<file path="src/rtl/uart_frame_rx_param.sv">
// UART frame receiver: bit-level receiver, HEADER/payload/CRC8/TAIL frame FSM,
// inter-byte timeout and error reporting, with an atomically updated payload bus.
module uart_frame_rx_param #(
   parameter int         CLK_FREQ     = 50_000_000,
   parameter int         UART_BPS     = 115200,
   parameter int         PAYLOAD_LEN  = 12,
   parameter logic [7:0] HEADER       = 8'h55,
   parameter logic [7:0] TAIL         = 8'hAA,
   parameter logic [7:0] CRC_POLY     = 8'h07,
   parameter logic [7:0] CRC_INIT     = 8'h00,
   parameter int         TIMEOUT_BITS = 20
) (
   input  logic                       sys_clk,
   input  logic                       sys_rst_n,
   input  logic                       uart_rxd,
   output logic [7:0]                 byte_data,
   output logic                       byte_valid,
   output logic [8*PAYLOAD_LEN-1:0]   payload,
   output logic                       frame_valid,
   output logic                       err_crc,
   output logic                       err_tail,
   output logic                       err_frame,
   output logic                       err_timeout,
   output logic                       busy,
   output logic [15:0]                ok_cnt,
   output logic [15:0]                err_cnt
);

   localparam int BPS_CNT = CLK_FREQ / UART_BPS;
   localparam int CNT_W   = $clog2(BPS_CNT + 1);
   localparam logic [CNT_W-1:0] HALF_CNT = CNT_W'(BPS_CNT / 2);
   localparam logic [CNT_W-1:0] BIT_END  = CNT_W'(BPS_CNT - 1);
   localparam int TMO_MAX = TIMEOUT_BITS * BPS_CNT;
   localparam int TMO_W   = $clog2(TMO_MAX + 1);
   localparam logic [TMO_W-1:0] TMO_LIM  = TMO_W'(TMO_MAX);
   localparam logic [6:0]       LAST_IDX = 7'(PAYLOAD_LEN - 1);

   localparam logic [2:0] RX_IDLE  = 3'd0;
   localparam logic [2:0] RX_START = 3'd1;
   localparam logic [2:0] RX_DATA  = 3'd2;
   localparam logic [2:0] RX_STOP  = 3'd3;
   localparam logic [2:0] RX_WAIT  = 3'd4;

   localparam logic [1:0] ST_HUNT    = 2'd0;
   localparam logic [1:0] ST_PAYLOAD = 2'd1;
   localparam logic [1:0] ST_CRC     = 2'd2;
   localparam logic [1:0] ST_TAIL    = 2'd3;

   // MSB-first CRC8 over one byte, eight unrolled shift/XOR steps.
   function automatic logic [7:0] crc8_byte(input logic [7:0] crc, input logic [7:0] data);
      logic [7:0] c;
      c = crc ^ data;
      for (int i = 0; i < 8; i++) begin
         if (c[7]) c = {c[6:0], 1'b0} ^ CRC_POLY;
         else      c = {c[6:0], 1'b0};
      end
      return c;
   endfunction

   logic                     rxd_meta_r, rxd_sync_r, rxd_prev_r;
   logic [2:0]               rx_state_r;
   logic [CNT_W-1:0]         clk_cnt_r;
   logic [2:0]               bit_idx_r;
   logic [7:0]               shift_r;
   logic [7:0]               byte_data_r;
   logic                     byte_valid_r, err_frame_r;
   logic [1:0]               state_r, state_nxt_s;
   logic [6:0]               idx_r;
   logic [7:0]               crc_r, rx_crc_r;
   logic [8*PAYLOAD_LEN-1:0] shadow_r, payload_r;
   logic                     eval_r, crc_ok_r, tail_ok_r;
   logic [TMO_W-1:0]         tmo_cnt_r;
   logic                     expire_s, good_s, err_ev_s;
   logic                     frame_valid_r, err_crc_r, err_tail_r, err_timeout_r, busy_r;
   logic [15:0]              ok_cnt_r, err_cnt_r;

   // Two-stage synchroniser plus edge history, idling high so reset release is quiet.
   always_ff @(posedge sys_clk or negedge sys_rst_n) begin
      if (!sys_rst_n) begin
         rxd_meta_r <= 1'b1;
         rxd_sync_r <= 1'b1;
         rxd_prev_r <= 1'b1;
      end else begin
         rxd_meta_r <= uart_rxd;
         rxd_sync_r <= rxd_meta_r;
         rxd_prev_r <= rxd_sync_r;
      end
   end

   // Bit receiver: mid-bit sampling, glitch rejection and stop-bit check.
   always_ff @(posedge sys_clk or negedge sys_rst_n) begin
      if (!sys_rst_n) begin
         rx_state_r   <= RX_IDLE;
         clk_cnt_r    <= '0;
         bit_idx_r    <= 3'd0;
         shift_r      <= 8'h00;
         byte_data_r  <= 8'h00;
         byte_valid_r <= 1'b0;
         err_frame_r  <= 1'b0;
      end else begin
         byte_valid_r <= 1'b0;
         err_frame_r  <= 1'b0;
         case (rx_state_r)
            RX_IDLE: begin
               clk_cnt_r <= '0;
               bit_idx_r <= 3'd0;
               if (rxd_prev_r && !rxd_sync_r) rx_state_r <= RX_START;
            end
            RX_START: begin
               if (clk_cnt_r == HALF_CNT) begin
                  clk_cnt_r  <= '0;
                  rx_state_r <= rxd_sync_r ? RX_IDLE : RX_DATA;
               end else begin
                  clk_cnt_r <= clk_cnt_r + CNT_W'(1);
               end
            end
            RX_DATA: begin
               if (clk_cnt_r == BIT_END) begin
                  clk_cnt_r <= '0;
                  shift_r   <= {rxd_sync_r, shift_r[7:1]};
                  bit_idx_r <= bit_idx_r + 3'd1;
                  if (bit_idx_r == 3'd7) rx_state_r <= RX_STOP;
               end else begin
                  clk_cnt_r <= clk_cnt_r + CNT_W'(1);
               end
            end
            RX_STOP: begin
               if (clk_cnt_r == BIT_END) begin
                  clk_cnt_r <= '0;
                  if (rxd_sync_r) begin
                     byte_valid_r <= 1'b1;
                     byte_data_r  <= shift_r;
                     rx_state_r   <= RX_IDLE;
                  end else begin
                     err_frame_r <= 1'b1;
                     rx_state_r  <= RX_WAIT;
                  end
               end else begin
                  clk_cnt_r <= clk_cnt_r + CNT_W'(1);
               end
            end
            RX_WAIT: begin
               if (rxd_sync_r) rx_state_r <= RX_IDLE;
            end
            default: rx_state_r <= RX_IDLE;
         endcase
      end
   end

   // A byte arriving in the expiry cycle suppresses the timeout; a framing error takes precedence.
   assign expire_s = busy_r && !byte_valid_r && !err_frame_r && (tmo_cnt_r == TMO_LIM);
   assign good_s   = eval_r && crc_ok_r && tail_ok_r;
   assign err_ev_s = err_frame_r || expire_s || (eval_r && !(crc_ok_r && tail_ok_r));

   // Frame FSM next state, with framing error and timeout aborting to HUNT.
   always_comb begin
      state_nxt_s = state_r;
      case (state_r)
         ST_HUNT:    if (byte_valid_r && byte_data_r == HEADER) state_nxt_s = ST_PAYLOAD; else state_nxt_s = ST_HUNT;
         ST_PAYLOAD: if (byte_valid_r && idx_r == LAST_IDX)     state_nxt_s = ST_CRC;     else state_nxt_s = ST_PAYLOAD;
         ST_CRC:     if (byte_valid_r)                          state_nxt_s = ST_TAIL;    else state_nxt_s = ST_CRC;
         ST_TAIL:    if (byte_valid_r)                          state_nxt_s = ST_HUNT;    else state_nxt_s = ST_TAIL;
         default:    state_nxt_s = ST_HUNT;
      endcase
      if (err_frame_r || expire_s) state_nxt_s = ST_HUNT;
      else                         state_nxt_s = state_nxt_s;
   end

   // Frame datapath: shadow buffer, running CRC, received CRC and end-of-frame verdict.
   always_ff @(posedge sys_clk or negedge sys_rst_n) begin
      if (!sys_rst_n) begin
         state_r   <= ST_HUNT;
         idx_r     <= 7'd0;
         crc_r     <= CRC_INIT;
         rx_crc_r  <= 8'h00;
         shadow_r  <= '0;
         eval_r    <= 1'b0;
         crc_ok_r  <= 1'b0;
         tail_ok_r <= 1'b0;
      end else begin
         state_r <= state_nxt_s;
         eval_r  <= 1'b0;
         case (state_r)
            ST_HUNT: begin
               if (byte_valid_r && byte_data_r == HEADER) begin
                  crc_r <= CRC_INIT;
                  idx_r <= 7'd0;
               end
            end
            ST_PAYLOAD: begin
               if (byte_valid_r) begin
                  crc_r <= crc8_byte(crc_r, byte_data_r);
                  idx_r <= idx_r + 7'd1;
                  for (int k = 0; k < PAYLOAD_LEN; k++) begin
                     if (idx_r == 7'(k)) shadow_r[8*k +: 8] <= byte_data_r;
                  end
               end
            end
            ST_CRC: begin
               if (byte_valid_r) rx_crc_r <= byte_data_r;
            end
            ST_TAIL: begin
               if (byte_valid_r) begin
                  eval_r    <= 1'b1;
                  crc_ok_r  <= (rx_crc_r == crc_r);
                  tail_ok_r <= (byte_data_r == TAIL);
               end
            end
            default: eval_r <= 1'b0;
         endcase
      end
   end

   // Timeout counter: runs only inside a frame, cleared by each received byte.
   always_ff @(posedge sys_clk or negedge sys_rst_n) begin
      if (!sys_rst_n) begin
         tmo_cnt_r <= '0;
      end else if (!busy_r || byte_valid_r || expire_s) begin
         tmo_cnt_r <= '0;
      end else begin
         tmo_cnt_r <= tmo_cnt_r + TMO_W'(1);
      end
   end

   // Registered status: strobes, atomic payload update and saturating counters.
   always_ff @(posedge sys_clk or negedge sys_rst_n) begin
      if (!sys_rst_n) begin
         frame_valid_r <= 1'b0;
         err_crc_r     <= 1'b0;
         err_tail_r    <= 1'b0;
         err_timeout_r <= 1'b0;
         busy_r        <= 1'b0;
         payload_r     <= '0;
         ok_cnt_r      <= 16'h0000;
         err_cnt_r     <= 16'h0000;
      end else begin
         frame_valid_r <= good_s;
         err_crc_r     <= eval_r && !crc_ok_r;
         err_tail_r    <= eval_r && !tail_ok_r;
         err_timeout_r <= expire_s;
         busy_r        <= (state_nxt_s != ST_HUNT);
         if (good_s) payload_r <= shadow_r;
         if (good_s && ok_cnt_r != 16'hFFFF) ok_cnt_r <= ok_cnt_r + 16'd1;
         if (err_ev_s && err_cnt_r != 16'hFFFF) err_cnt_r <= err_cnt_r + 16'd1;
      end
   end

   assign byte_data   = byte_data_r;
   assign byte_valid  = byte_valid_r;
   assign payload     = payload_r;
   assign frame_valid = frame_valid_r;
   assign err_crc     = err_crc_r;
   assign err_tail    = err_tail_r;
   assign err_frame   = err_frame_r;
   assign err_timeout = err_timeout_r;
   assign busy        = busy_r;
   assign ok_cnt      = ok_cnt_r;
   assign err_cnt     = err_cnt_r;

endmodule
</file>
<file path="config.mk">
export PLATFORM = ihp-sg13g2
export DESIGN_NAME = uart_frame_rx_param
export DESIGN_NICKNAME = d
export VERILOG_FILES = /design/src/rtl/uart_frame_rx_param.sv
export SDC_FILE = /design/constraint.sdc
export NUM_CORES = 1
export LEC_CHECK = 0
export BUFFER_PORTS_ARGS = -buffer_cell sg13g2_buf_2
export CORE_ASPECT_RATIO = 0.7
export CORE_MARGIN = 20
export CORE_UTILIZATION = 55
export DETAILED_ROUTE_END_ITERATION = 12
export GPL_TIMING_DRIVEN = 0
export PLACE_DENSITY = 0.78
export SLEW_MARGIN = 5
export SYNTH_ARGS = -nofsm -noshare
export SYNTH_HDL_FRONTEND = slang
export SYNTH_SLANG_ARGS = --single-unit
</file>
<file path="constraint.sdc">
create_clock -name sys_clk -period 2.8 [get_ports sys_clk]
set_input_delay 0.56 -clock sys_clk [delete_from_list [all_inputs] [get_ports sys_clk]]
set_output_delay 0.56 -clock sys_clk [all_outputs]
set_load 0.02 [all_outputs]
</file>
==> results.tsv, run 1 <==
stage	metric	value	unit
place	place_area	25500	µm²
clock_network	clk_latency	0.30	ns
finish	drive_above_1_share	18.3	%
place	gp_congestion	0.489	
synth	synth-simple-area-share	8.77	%
route	antenna_left	0	
global_route	grt_max_degree	9	
hold_path	hp-start	rxd_meta_r	
setup_path	critPathLaunch	tail_ok_r	
floorplanning	die_w	287	µm
route	drt-pass1-iter-count	4	
route	drc_errors	0	
synth	yosysWarnings	1	
hold_path	whs_path_depth	0	
finish	num-fill-cells	1844	
clock_network	post-cts-setup-buffers	0	
timing	setup_tns	0	ns
floorplanning	io_pins	146	
timing	skew	0.00671	ns
timing	drv_slew	0	
finish	final_area	27600	µm²
run	maxCapViolations	0	
global_route	grt_util_metal4	0.0355	%
setup_path	required	2.98	ns
timing	final.setup.worst_slack	0.898	ns
floorplanning	start_util	55.9	%
finish	diodes	0	
global_route	top_usage_layer	Metal2	
route	routedWlPerCell	31.8	µm
power	power.leakage	1110	nW
clock_network	cts_sinks	307	
timing	finalHoldViolations	0	
place	place_inst	1244	
place	io_buffers	145	
setup_path	critPathMostFrequentCell	buf_1	
route	vias	8135	
clock_network	root_buffer	buf_8	
hold_path	whs_endpoint	rxd_sync_r	
setup_path	cpPeakStageDelay	0.28	ns
setup_path	worst_r2r_path_depth	8	
synth	ys_seq_elements	307	
floorplanning	core-area	42000	µm²
finish	multi_input_area	7610	µm²
finish	fin_util	65.8	%
clock_network	clk_path_buf_depth	3	
synth	synth-compound-area-share	3.25	%
place	post-place-ws	0.883	ns
global_route	antenna_found_initial	0	
global_route	grtUsagemetal3	15.3	%
clock_network	cts.htree.levels	3	
clock_network	ctsHoldBuffers	0	
synth	yosysTopAreaCell	dfrbpq_1	
global_route	grt_util_all_layers	8.79	%
timing	whs	0.191	ns
setup_path	cp_max_fo	8	
setup_path	setup.reg_to_reg.worst_slack	0.90	ns
synth	synth_cell_types	32	
synth	syn-instance-count	996	
timing	rsz0062_at_grt	false	
synth	avgSynthCellArea	23.6	µm²
finish	seq_area	15000	µm²
clock_network	cts_resized	0	
global_route	grt_overflow_total	0	
timing	setup_violations	0	
floorplanning	taps	0	
timing	tightest_slew	0.358	ns
timing	drv_fanout	0	
finish	area_delta_synth_final	17.6	%
clock_network	tritoncts	done	
synth	synth_top_area_share	64.1	%
synth	ys_seq_area_share	64.1	%
hold_path	hp-class	reg -> reg	
setup_path	startpoint_type	register	
global_route	grt_pass1_wl	63100	µm
global_route	grt_pass1_vias	8901	
setup_path	path_cells	nand3_1 > buf_1 > buf_1 > buf_1 > buf_1 > buf_1 > buf_1 > mux2_1	
synth	synth-main-ff-cell	dfrbpq_1	
floorplanning	die_height	213	µm
route	vias_per_cell	6.29	
synth	syn_area	23500	µm²
clock_network	clk_pin_slew	0.03	ns
floorplanning	die_area	61100	µm²
power	vdd_drop_max	27500	µV
setup_path	critPathBufInv	6	
power	p_per_area	353	nW/µm²
outcome	status	finished, final reports clean	
clock_network	numCtsBuffers	48	
setup_path	end_kind	register	
global_route	grtUsagemetal2	20.3	%
timing	relSlewSlack	85.7	%
synth	synth.mux.area_fraction	16.1	%
finish	stdcell_count	1294	
timing	max_freq	0.526	GHz
route	drt_iter0_drc	296	
floorplanning	rows	45	
place	hpwl	31000	µm
synth	synthXorXnorAreaFrac	4.33	%
timing	period_share	67.9	%
setup_path	reg2reg_to	payload[56]	
synth	mappedNetlistNets	999	
synth	synth_comb_area_leader	multiplexers	
finish	fin_nets	1297	
synth	synth_area_leaders	dfrbpq_1, mux2_1, xnor2_1	
setup_path	rr_startpoint	tail_ok_r	
route	wl	41100	µm
setup_path	path_delay_family	buffers and inverters	
setup_path	critPathSlowestCell	buf_1	
setup_path	crit_arrival	2.08	ns
power	power	9.76	mW
setup_path	worstSetupPathType	reg -> reg	
timing	fin_crit	1.90	ns
-- report_power, final --
group          total, mW  switching, mW  internal [mW]
Combinational      0.145         0.0988         0.0464
Sequential          6.02         0.0276           6.00
Clock               3.59           1.23           2.36
-- sequential cells by signal (all words and copies together) (netlist names), 2 cells and up --
| signal | count |
|---|---|
| payload | 96 |
| shadow_r | 96 |
| err_cnt | 16 |
| ok_cnt | 16 |
| tmo_cnt_r | 14 |
| clk_cnt_r | 9 |
| byte_data | 8 |
| crc_r | 8 |
| rx_crc_r | 8 |
| shift_r | 8 |
| idx_r | 7 |
| bit_idx_r | 3 |
| rx_state_r | 3 |
| state_r | 2 |
-- cells by family after synthesis --
| family | Yosys count |
|---|---|
| buf+inv | 101 |
| flops | 307 |
| mux | 208 |
| xor+xnor | 70 |
| compound gates | 80 |
| simple gates | 230 |
-- metal layers --
| metal | share of wire [%] | routed length [µm] |
|---|---|---|
| Metal2 | 51 | 20900 |
| Metal3 | 47 | 19500 |
| Metal4 | 1.5 | 611 |
| Metal5 | 0.10 | 42 |
-- worst reg2reg max path, stage delays in order, from the launching register on --
cell and delay [ns]:
dfrbpq_1 0.20, nand3_1 0.05, buf_1 0.13, buf_1 0.28, buf_1 0.22, buf_1 0.26
buf_1 0.18, buf_1 0.25, mux2_1 0.21
-- Yosys cell counts (7+ instances only) --
master,n
a21o_1,8
nand4_1,21
nand2_1,64
buf_1,37
mux2_1,208
nor3_1,12
nor2_1,46
nor2b_1,14
dfrbpq_1,307
xnor2_1,48
o21ai_1,49
xor2_1,22
buf_2,29
a21oi_1,21
inv_1,27
buf_4,7
and2_1,11
nand3_1,21
-- cells in the final DEF, fill, tap and decap left out, types with 22 or more instances in the layout --
master / synthesis / final
buf_1: 37 / 140
buf_16: 1 / 42
buf_2: 29 / 174
dfrbpq_1: 307 / 307
inv_1: 27 / 27
mux2_1: 208 / 208
nand2_1: 64 / 64
nor2_1: 46 / 46
o21ai_1: 49 / 49
xnor2_1: 48 / 48
xor2_1: 22 / 22
-- worst max path at each step --
| stage | endpoint | slack (ns) | depth (start not counted) |
|---|---|---|---|
| 6_report | payload[56] | 0.90 | 8 |
| 5_1_grt | payload[56] | 0.76 | 8 |
| 4_1_cts | payload[56] | 0.87 | 8 |
| 3_5_place_dp | payload[53] | 0.88 | 8 |
| 3_3_place_gp | payload[58] | -1.69 | 1 |
| 2_1_floorplan | err_cnt[14] | 1.50 | 7 |
-- final cells by class --
class                           count  share of cell area [%]
Timing Repair Buffer              248                    7.47
Sequential cell                   307                    54.5
Clock buffer                       50                    7.50
Buffer                             74                    2.46
Multi-Input combinational cell    588                    27.6
Inverter                           27                   0.532
Power figures use the tool's default switching activity.
==> run 2, diff against run 1 <==
--- a/config.mk
+++ b/config.mk
@@ -5,10 +5,11 @@
 export SDC_FILE = /design/constraint.sdc
 export NUM_CORES = 1
 export LEC_CHECK = 0
+export ABC_AREA = 1
 export BUFFER_PORTS_ARGS = -buffer_cell sg13g2_buf_2
 export CORE_ASPECT_RATIO = 0.7
 export CORE_MARGIN = 20
-export CORE_UTILIZATION = 55
+export CORE_UTILIZATION = 52
 export DETAILED_ROUTE_END_ITERATION = 12
 export GPL_TIMING_DRIVEN = 0
 export PLACE_DENSITY = 0.78
==> constraint.sdc (replaced) <==
create_clock -name sys_clk -period 1.7 [get_ports sys_clk]
set_input_delay 0.34 -clock sys_clk [delete_from_list [all_inputs] [get_ports sys_clk]]
set_output_delay 0.34 -clock sys_clk [all_outputs]
set_load 0.02 [all_outputs]
==> run 2 against run 1 <==
Net effect: the flow now finishes with violations (negative setup slack); final cell count grew 17%; design area up 1.7%; flip-flop and latch count is the same; first-iteration DRC count grew 51%.
==> results.tsv, run 2 <==
stage	metric	value	unit
power	power	16.2	mW
floorplanning	die_height	217	µm
hold_path	hp-class	in -> reg	
global_route	grt_pass1_vias	9797	
synth	ys_seq_elements	307	
timing	drv_slew	0	
power	power.leakage	1190	nW
outcome	violations	negative setup slack	
route	antenna_left	0	
synth	synth_top_area_share	64.3	%
synth	mappedNetlistNets	1183	
place	io_buffers	145	
global_route	grt_max_degree	9	
synth	synth-compound-area-share	6.82	%
clock_network	clk_path_buf_depth	3	
route	drc_errors	0	
synth	syn_area	23400	µm²
setup_path	end_kind	register	
route	drt-pass1-iter-count	5	
timing	relSlewSlack	81.8	%
timing	tightest_slew	0.457	ns
finish	drive_above_1_share	18.6	%
route	drt_iter0_drc	446	
run	maxCapViolations	0	
finish	fin_nets	1519	
synth	synth-main-ff-cell	dfrbpq_1	
synth	avgSynthCellArea	19.8	µm²
floorplanning	taps	0	
clock_network	clk_latency	0.31	ns
finish	layout_commonest_cell	dfrbpq_1	
setup_path	crit_arrival	1.90	ns
timing	max_freq	0.584	GHz
global_route	antenna_found_initial	0	
floorplanning	core-area	44000	µm²
clock_network	cts_sinks	307	
route	vias_per_cell	6.18	
place	hpwl	33400	µm
timing	whs	0.138	ns
clock_network	ctsHoldBuffers	0	
setup_path	worstSetupPathType	reg -> reg	
floorplanning	rows	46	
synth	synthXorXnorAreaFrac	2.92	%
setup_path	path_cells	nand2_2 > nor2b_2 > nand2_2 > nor2b_2 > nand2_2 > nor2b_2 > nand2_2 > nor2b_2 > nand4_1 > nor2b_2 > nand3_1 > buf_2 > nand2_2 > buf_8 > buf_16 > nand2_1 > nand2_1	
timing	final.setup.worst_slack	-0.0113	ns
floorplanning	die_w	293	µm
setup_path	path_delay_family	simple AND/OR/NAND/NOR gates	
place	post-place-ws	-0.482	ns
synth	yosysWarnings	1	
synth	synth_comb_area_leader	simple AND/OR/NAND/NOR gates	
power	p_per_area	578	nW/µm²
route	vias	9370	
route	routedWlPerCell	30.1	µm
synth	ys_top_cells_by_count	dfrbpq_1, nand2_1, o21ai_1	
timing	setup_violations	8	
timing	period_share	101	%
timing	rsz0062_at_grt	true	
timing	setup_tns	-0.0576	ns
floorplanning	io_pins	146	
synth	synth-simple-area-share	14.5	%
timing	drv_fanout	0	
finish	stdcell_count	1516	
setup_path	required	1.88	ns
finish	num-fill-cells	2064	
outcome	status	finished, violations left	
synth	synth_area_leaders	dfrbpq_1, mux2_1, nand2_1	
synth	syn-instance-count	1180	
place	gp_congestion	0.496	
setup_path	cp_max_fo	8	
place	place_inst	1424	
floorplanning	start_util	53.2	%
finish	diodes	0	
clock_network	root_buffer	buf_8	
clock_network	clk_pin_slew	0.03	ns
timing	fin_crit	1.71	ns
setup_path	cpPeakStageDelay	0.20	ns
timing	skew	0.0119	ns
clock_network	numCtsBuffers	48	
finish	area_delta_synth_final	20.1	%
setup_path	critPathBufInv	3	
global_route	grt_overflow_total	0	
synth	ys_seq_area_share	64.3	%
clock_network	tritoncts	done	
setup_path	critPathSlowestCell	dfrbpq_2	
synth	yosysMostFrequentCell	dfrbpq_1	
synth	synth_cell_types	31	
synth	yosysTopAreaCell	dfrbpq_1	
synth	synth.mux.area_fraction	7.45	%
global_route	grt_pass1_wl	69800	µm
finish	mostFrequentLayoutCells	dfrbpq_1, nand2_1, buf_1, buf_2, o21ai_1	
power	vdd_drop_max	6910	µV
timing	finalHoldViolations	0	
clock_network	cts.htree.levels	3	
floorplanning	die_area	63800	µm²
global_route	grt_util_all_layers	9.15	%
route	wl	45700	µm
setup_path	startpoint_type	register	
run 2: path summary, 6_finish.rpt:
| check | startpoint | end | slack [ns] | cells past startpoint |
|---|---|---|---|---|
| setup reg to reg | err_cnt[0] | err_cnt[9] | -0.01 | 17 |
| max in group asynchronous | sys_rst_n | payload[91] | 0.28 | 6 |
| min in group asynchronous | sys_rst_n | tail_ok_r | 0.64 | 3 |
| hold / removal | uart_rxd | rxd_meta_r | 0.14 | 2 |
| hold reg to reg | rxd_meta_r | rxd_sync_r | 0.20 | 0 |
| setup / recovery | err_cnt[0] | err_cnt[9] | -0.01 | 17 |
run 2: what timing repair did:
item                       in CTS  in global routing
setup endpoints to repair     120                111
resized for setup              32                 42
pin swaps                       8                 11
setup buffers                  22                 27
run 2: layout make-up:
class                           count  area (µm²)  area share (%)
Multi-Input combinational cell    731        7530            26.8
Sequential cell                   307       15100            53.6
Buffer                             55         492            1.75
Inverter                           87         483            1.72
Clock buffer                       50        2070            7.38
Timing Repair Buffer              286        2450            8.72
run 2: power by group:
group / internal, mW / switching (mW)
registers: 9.87 / 0.0312
logic: 0.106 / 0.305
clock network: 3.88 / 2.05
run 2: cell families (layout without fill, tap and decap cells):
group                  Yosys count  in the layout
flip-flops                     307            307
AND/OR/NAND/NOR                414            414
multiplexers                    96             96
XOR/XNOR                        47             47
buffers and inverters          142            478
AO/OA/AOI/OAI                  174            174
run 2: metal layers:
layer | track usage [%] | routed length [µm] | vias up
Metal1 | - | - | 4833
Metal2 | 21.5 | 23400 | 4324
Metal4 | 0.174 | 1170 | 2
Metal5 | 0 | 2 | -
Metal3 | 15.5 | 21100 | 211
run 2: through the flow:
step	instance area [µm²]	utilization (%)
2_1_floorplan	23400	-
3_3_place_gp	24700	56.2
3_5_place_dp	25400	57.8
4_1_cts	27700	63.1
5_1_grt	28100	63.9
6_report	28100	63.9
==> run 3, diff against run 2 <==
--- a/config.mk
+++ b/config.mk
@@ -10,9 +10,10 @@
 export CORE_ASPECT_RATIO = 0.7
 export CORE_MARGIN = 20
 export CORE_UTILIZATION = 52
+export CTS_CLUSTER_DIAMETER = 200
 export DETAILED_ROUTE_END_ITERATION = 12
 export GPL_TIMING_DRIVEN = 0
-export PLACE_DENSITY = 0.78
+export PLACE_DENSITY_LB_ADDON = 0.2
 export SLEW_MARGIN = 5
 export SYNTH_ARGS = -nofsm -noshare
 export SYNTH_HDL_FRONTEND = slang
==> constraint.sdc (replaced) <==
create_clock -name sys_clk -period 1.7 [get_ports sys_clk]
set_input_delay 0.085 -clock sys_clk [delete_from_list [all_inputs] [get_ports sys_clk]]
set_output_delay 0.085 -clock sys_clk [all_outputs]
set_load 0.02 [all_outputs]
==> run 3 against run 2 <==
Net effect: sequential share of layout area is essentially flat; via count grew 0.47%; clock skew shrank 0.0034 ns; power is essentially flat; the run now ends clean; critical path depth shrank 4; largest cell class unchanged; sequential power is essentially flat; clock power is essentially flat; design area is essentially flat; non-clock buffer count shrank 1.
==> results.tsv, run 3 (synthesis results as in run 2) <==
stage	metric	value	unit
route	drt-pass1-iter-count	5	
route	dr_wl_metal3	21100	µm
setup_path	startpoint_type	register	
finish	diodes	0	
power	sw_frac_of_total	14.7	%
floorplanning	die_w	293	µm
route	vias_per_cell	6.21	
setup_path	cp_max_fo	8	
setup_path	crit_arrival	1.79	ns
setup_path	setup.reg_to_reg.worst_slack	0.1	ns
finish	multi_input_area	7540	µm²
route	wl_metal4	715	µm
setup_path	required	1.89	ns
outcome	status	finished, final reports clean	
timing	setup_violations	0	
floorplanning	start_util	53.2	%
global_route	grt_util_all_layers	9.15	%
route	drc_errors	0	
timing	max_freq	0.623	GHz
finish	drive_above_1_share	18.7	%
finish	mostFrequentLayoutCells	dfrbpq_1, nand2_1, buf_1, buf_2, o21ai_1	
setup_path	reg2reg_to	ok_cnt[13]	
floorplanning	core-area	44000	µm²
timing	skew	0.00854	ns
power	power.leakage	1180	nW
place	hpwl	33300	µm
clock_network	clk_path_buf_depth	3	
finish	layout_commonest_cell	dfrbpq_1	
finish	seq_area	15100	µm²
setup_path	end_kind	register	
route	routedWlPerCell	29.8	µm
setup_path	worstSetupPathType	reg -> reg	
route	wl	45200	µm
place	gp_congestion	0.493	
global_route	antenna_found_initial	0	
finish	fin_nets	1518	
clock_network	cts.htree.levels	3	
clock_network	tritoncts	done	
floorplanning	die_area	63800	µm²
clock_network	numCtsBuffers	48	
setup_path	rr_startpoint	ok_cnt[1]	
global_route	grt_pass1_wl	69100	µm
route	antenna_left	0	
timing	tightest_slew	0.469	ns
finish	area_delta_synth_final	20.2	%
global_route	grt_max_degree	9	
power	p_per_area	578	nW/µm²
route	vias	9414	
floorplanning	rows	46	
hold_path	hp-class	in -> async	
route	drt_iter0_drc	421	
power	vdd_drop_max	11200	µV
run	maxCapViolations	0	
clock_network	cts_sinks	307	
timing	drv_slew	0	
power	switchingPower	2.39	mW
timing	setup_tns	0	ns
power	p_int	13.9	mW
power	seq_power_share	60.9	%
power	power_frac_comb	2.5	%
timing	period_share	94.3	%
global_route	grt_pass1_vias	9794	
floorplanning	die_height	217	µm
floorplanning	io_pins	146	
timing	whs	0.198	ns
power	p_clk_share	36.6	%
global_route	grt_overflow_total	0	
place	io_buffers	145	
timing	drv_fanout	0	
floorplanning	taps	0	
finish	num-fill-cells	2091	
timing	relSlewSlack	81.3	%
clock_network	root_buffer	buf_8	
clock_network	clk_pin_slew	0.03	ns
timing	rsz0062_at_grt	true	
timing	finalHoldViolations	0	
clock_network	clk_latency	0.31	ns
route	metal2Wirelength	23400	µm
setup_path	worst_r2r_path_depth	13	
finish	fin_util	63.9	%
timing	fin_crit	1.60	ns
run 3: per-layer routing:
layer / vias up / part of all wire (%) / GRT usage, %
Metal5: - / 0 / 0
Metal4: 0 / 1.6 / 0
Metal3: 130 / 47 / 15.4
Metal2: 4435 / 52 / 21.7
Metal1: 4849 / - / -
run 3: worst max-delay path: stages, from the launching register on:
cell and delay, ns:
dfrbpq_2 0.18, nand2_2 0.07, nor3_2 0.12, nand4_1 0.17, nor3_2 0.14, nand4_1 0.11
buf_2 0.12, nor3_2 0.12, nand3_1 0.10, buf_4 0.10, buf_8 0.07, buf_4 0.09
nand3_1 0.04, nand2_1 0.06
run 3: area by class of cell:
cell class | count | share of cell area, %
Inverter | 87 | 1.73
Clock buffer | 50 | 7.38
Multi-Input combinational cell | 731 | 26.9
Timing Repair Buffer | 285 | 8.73
Sequential cell | 307 | 53.6
Buffer | 55 | 1.73
run 3: repair_timing:
| action | CTS | global route |
|---|---|---|
| hold buffers | 1 | 0 |
| setup endpoints to repair | 117 | 124 |
| pin swaps | 5 | 10 |
| setup buffers | 16 | 28 |
| gates resized for setup | 27 | 49 |
| endpoints found under the hold margin | 1 | 0 |
run 3: stage by stage:
stage / setup WS, ns / power, mW / cell area (µm²) / cells
2_1_floorplan: 0.00582 / 10.2 / 23400 / 1180
3_3_place_gp: -2.48 / 10.4 / 24700 / 1325
3_5_place_dp: -0.406 / 10.4 / 25400 / 1423
4_1_cts: 0.00217 / 16.3 / 27700 / 1489
5_1_grt: -0.0372 / 16.6 / 28100 / 1515
6_report: 0.0961 / 16.2 / 28100 / 1515
run 3: worst max path at each step:
| stage | start | to | depth (start not counted) |
|---|---|---|---|
| floorplan | ok_cnt[2] | ok_cnt[13] | 11 |
| global placement | sys_rst_n | payload[62] | 1 |
| detailed placement | ok_cnt[0] | ok_cnt[13] | 12 |
| CTS | byte_data[4] | idx_r[2] | 10 |
| global route | err_cnt[0] | err_cnt[6] | 17 |
| finish | ok_cnt[1] | ok_cnt[13] | 13 |
run 3: power groups by stage:
stage | sequential (mW) | clock [mW] | combinational, mW
CTS | 9.90 | 5.99 | 0.405
global route | 9.90 | 6.24 | 0.456
global placement | 10.1 | 0 | 0.345
finish | 9.90 | 5.94 | 0.405
floorplan | 9.98 | 0 | 0.205
detailed placement | 9.98 | 0 | 0.401
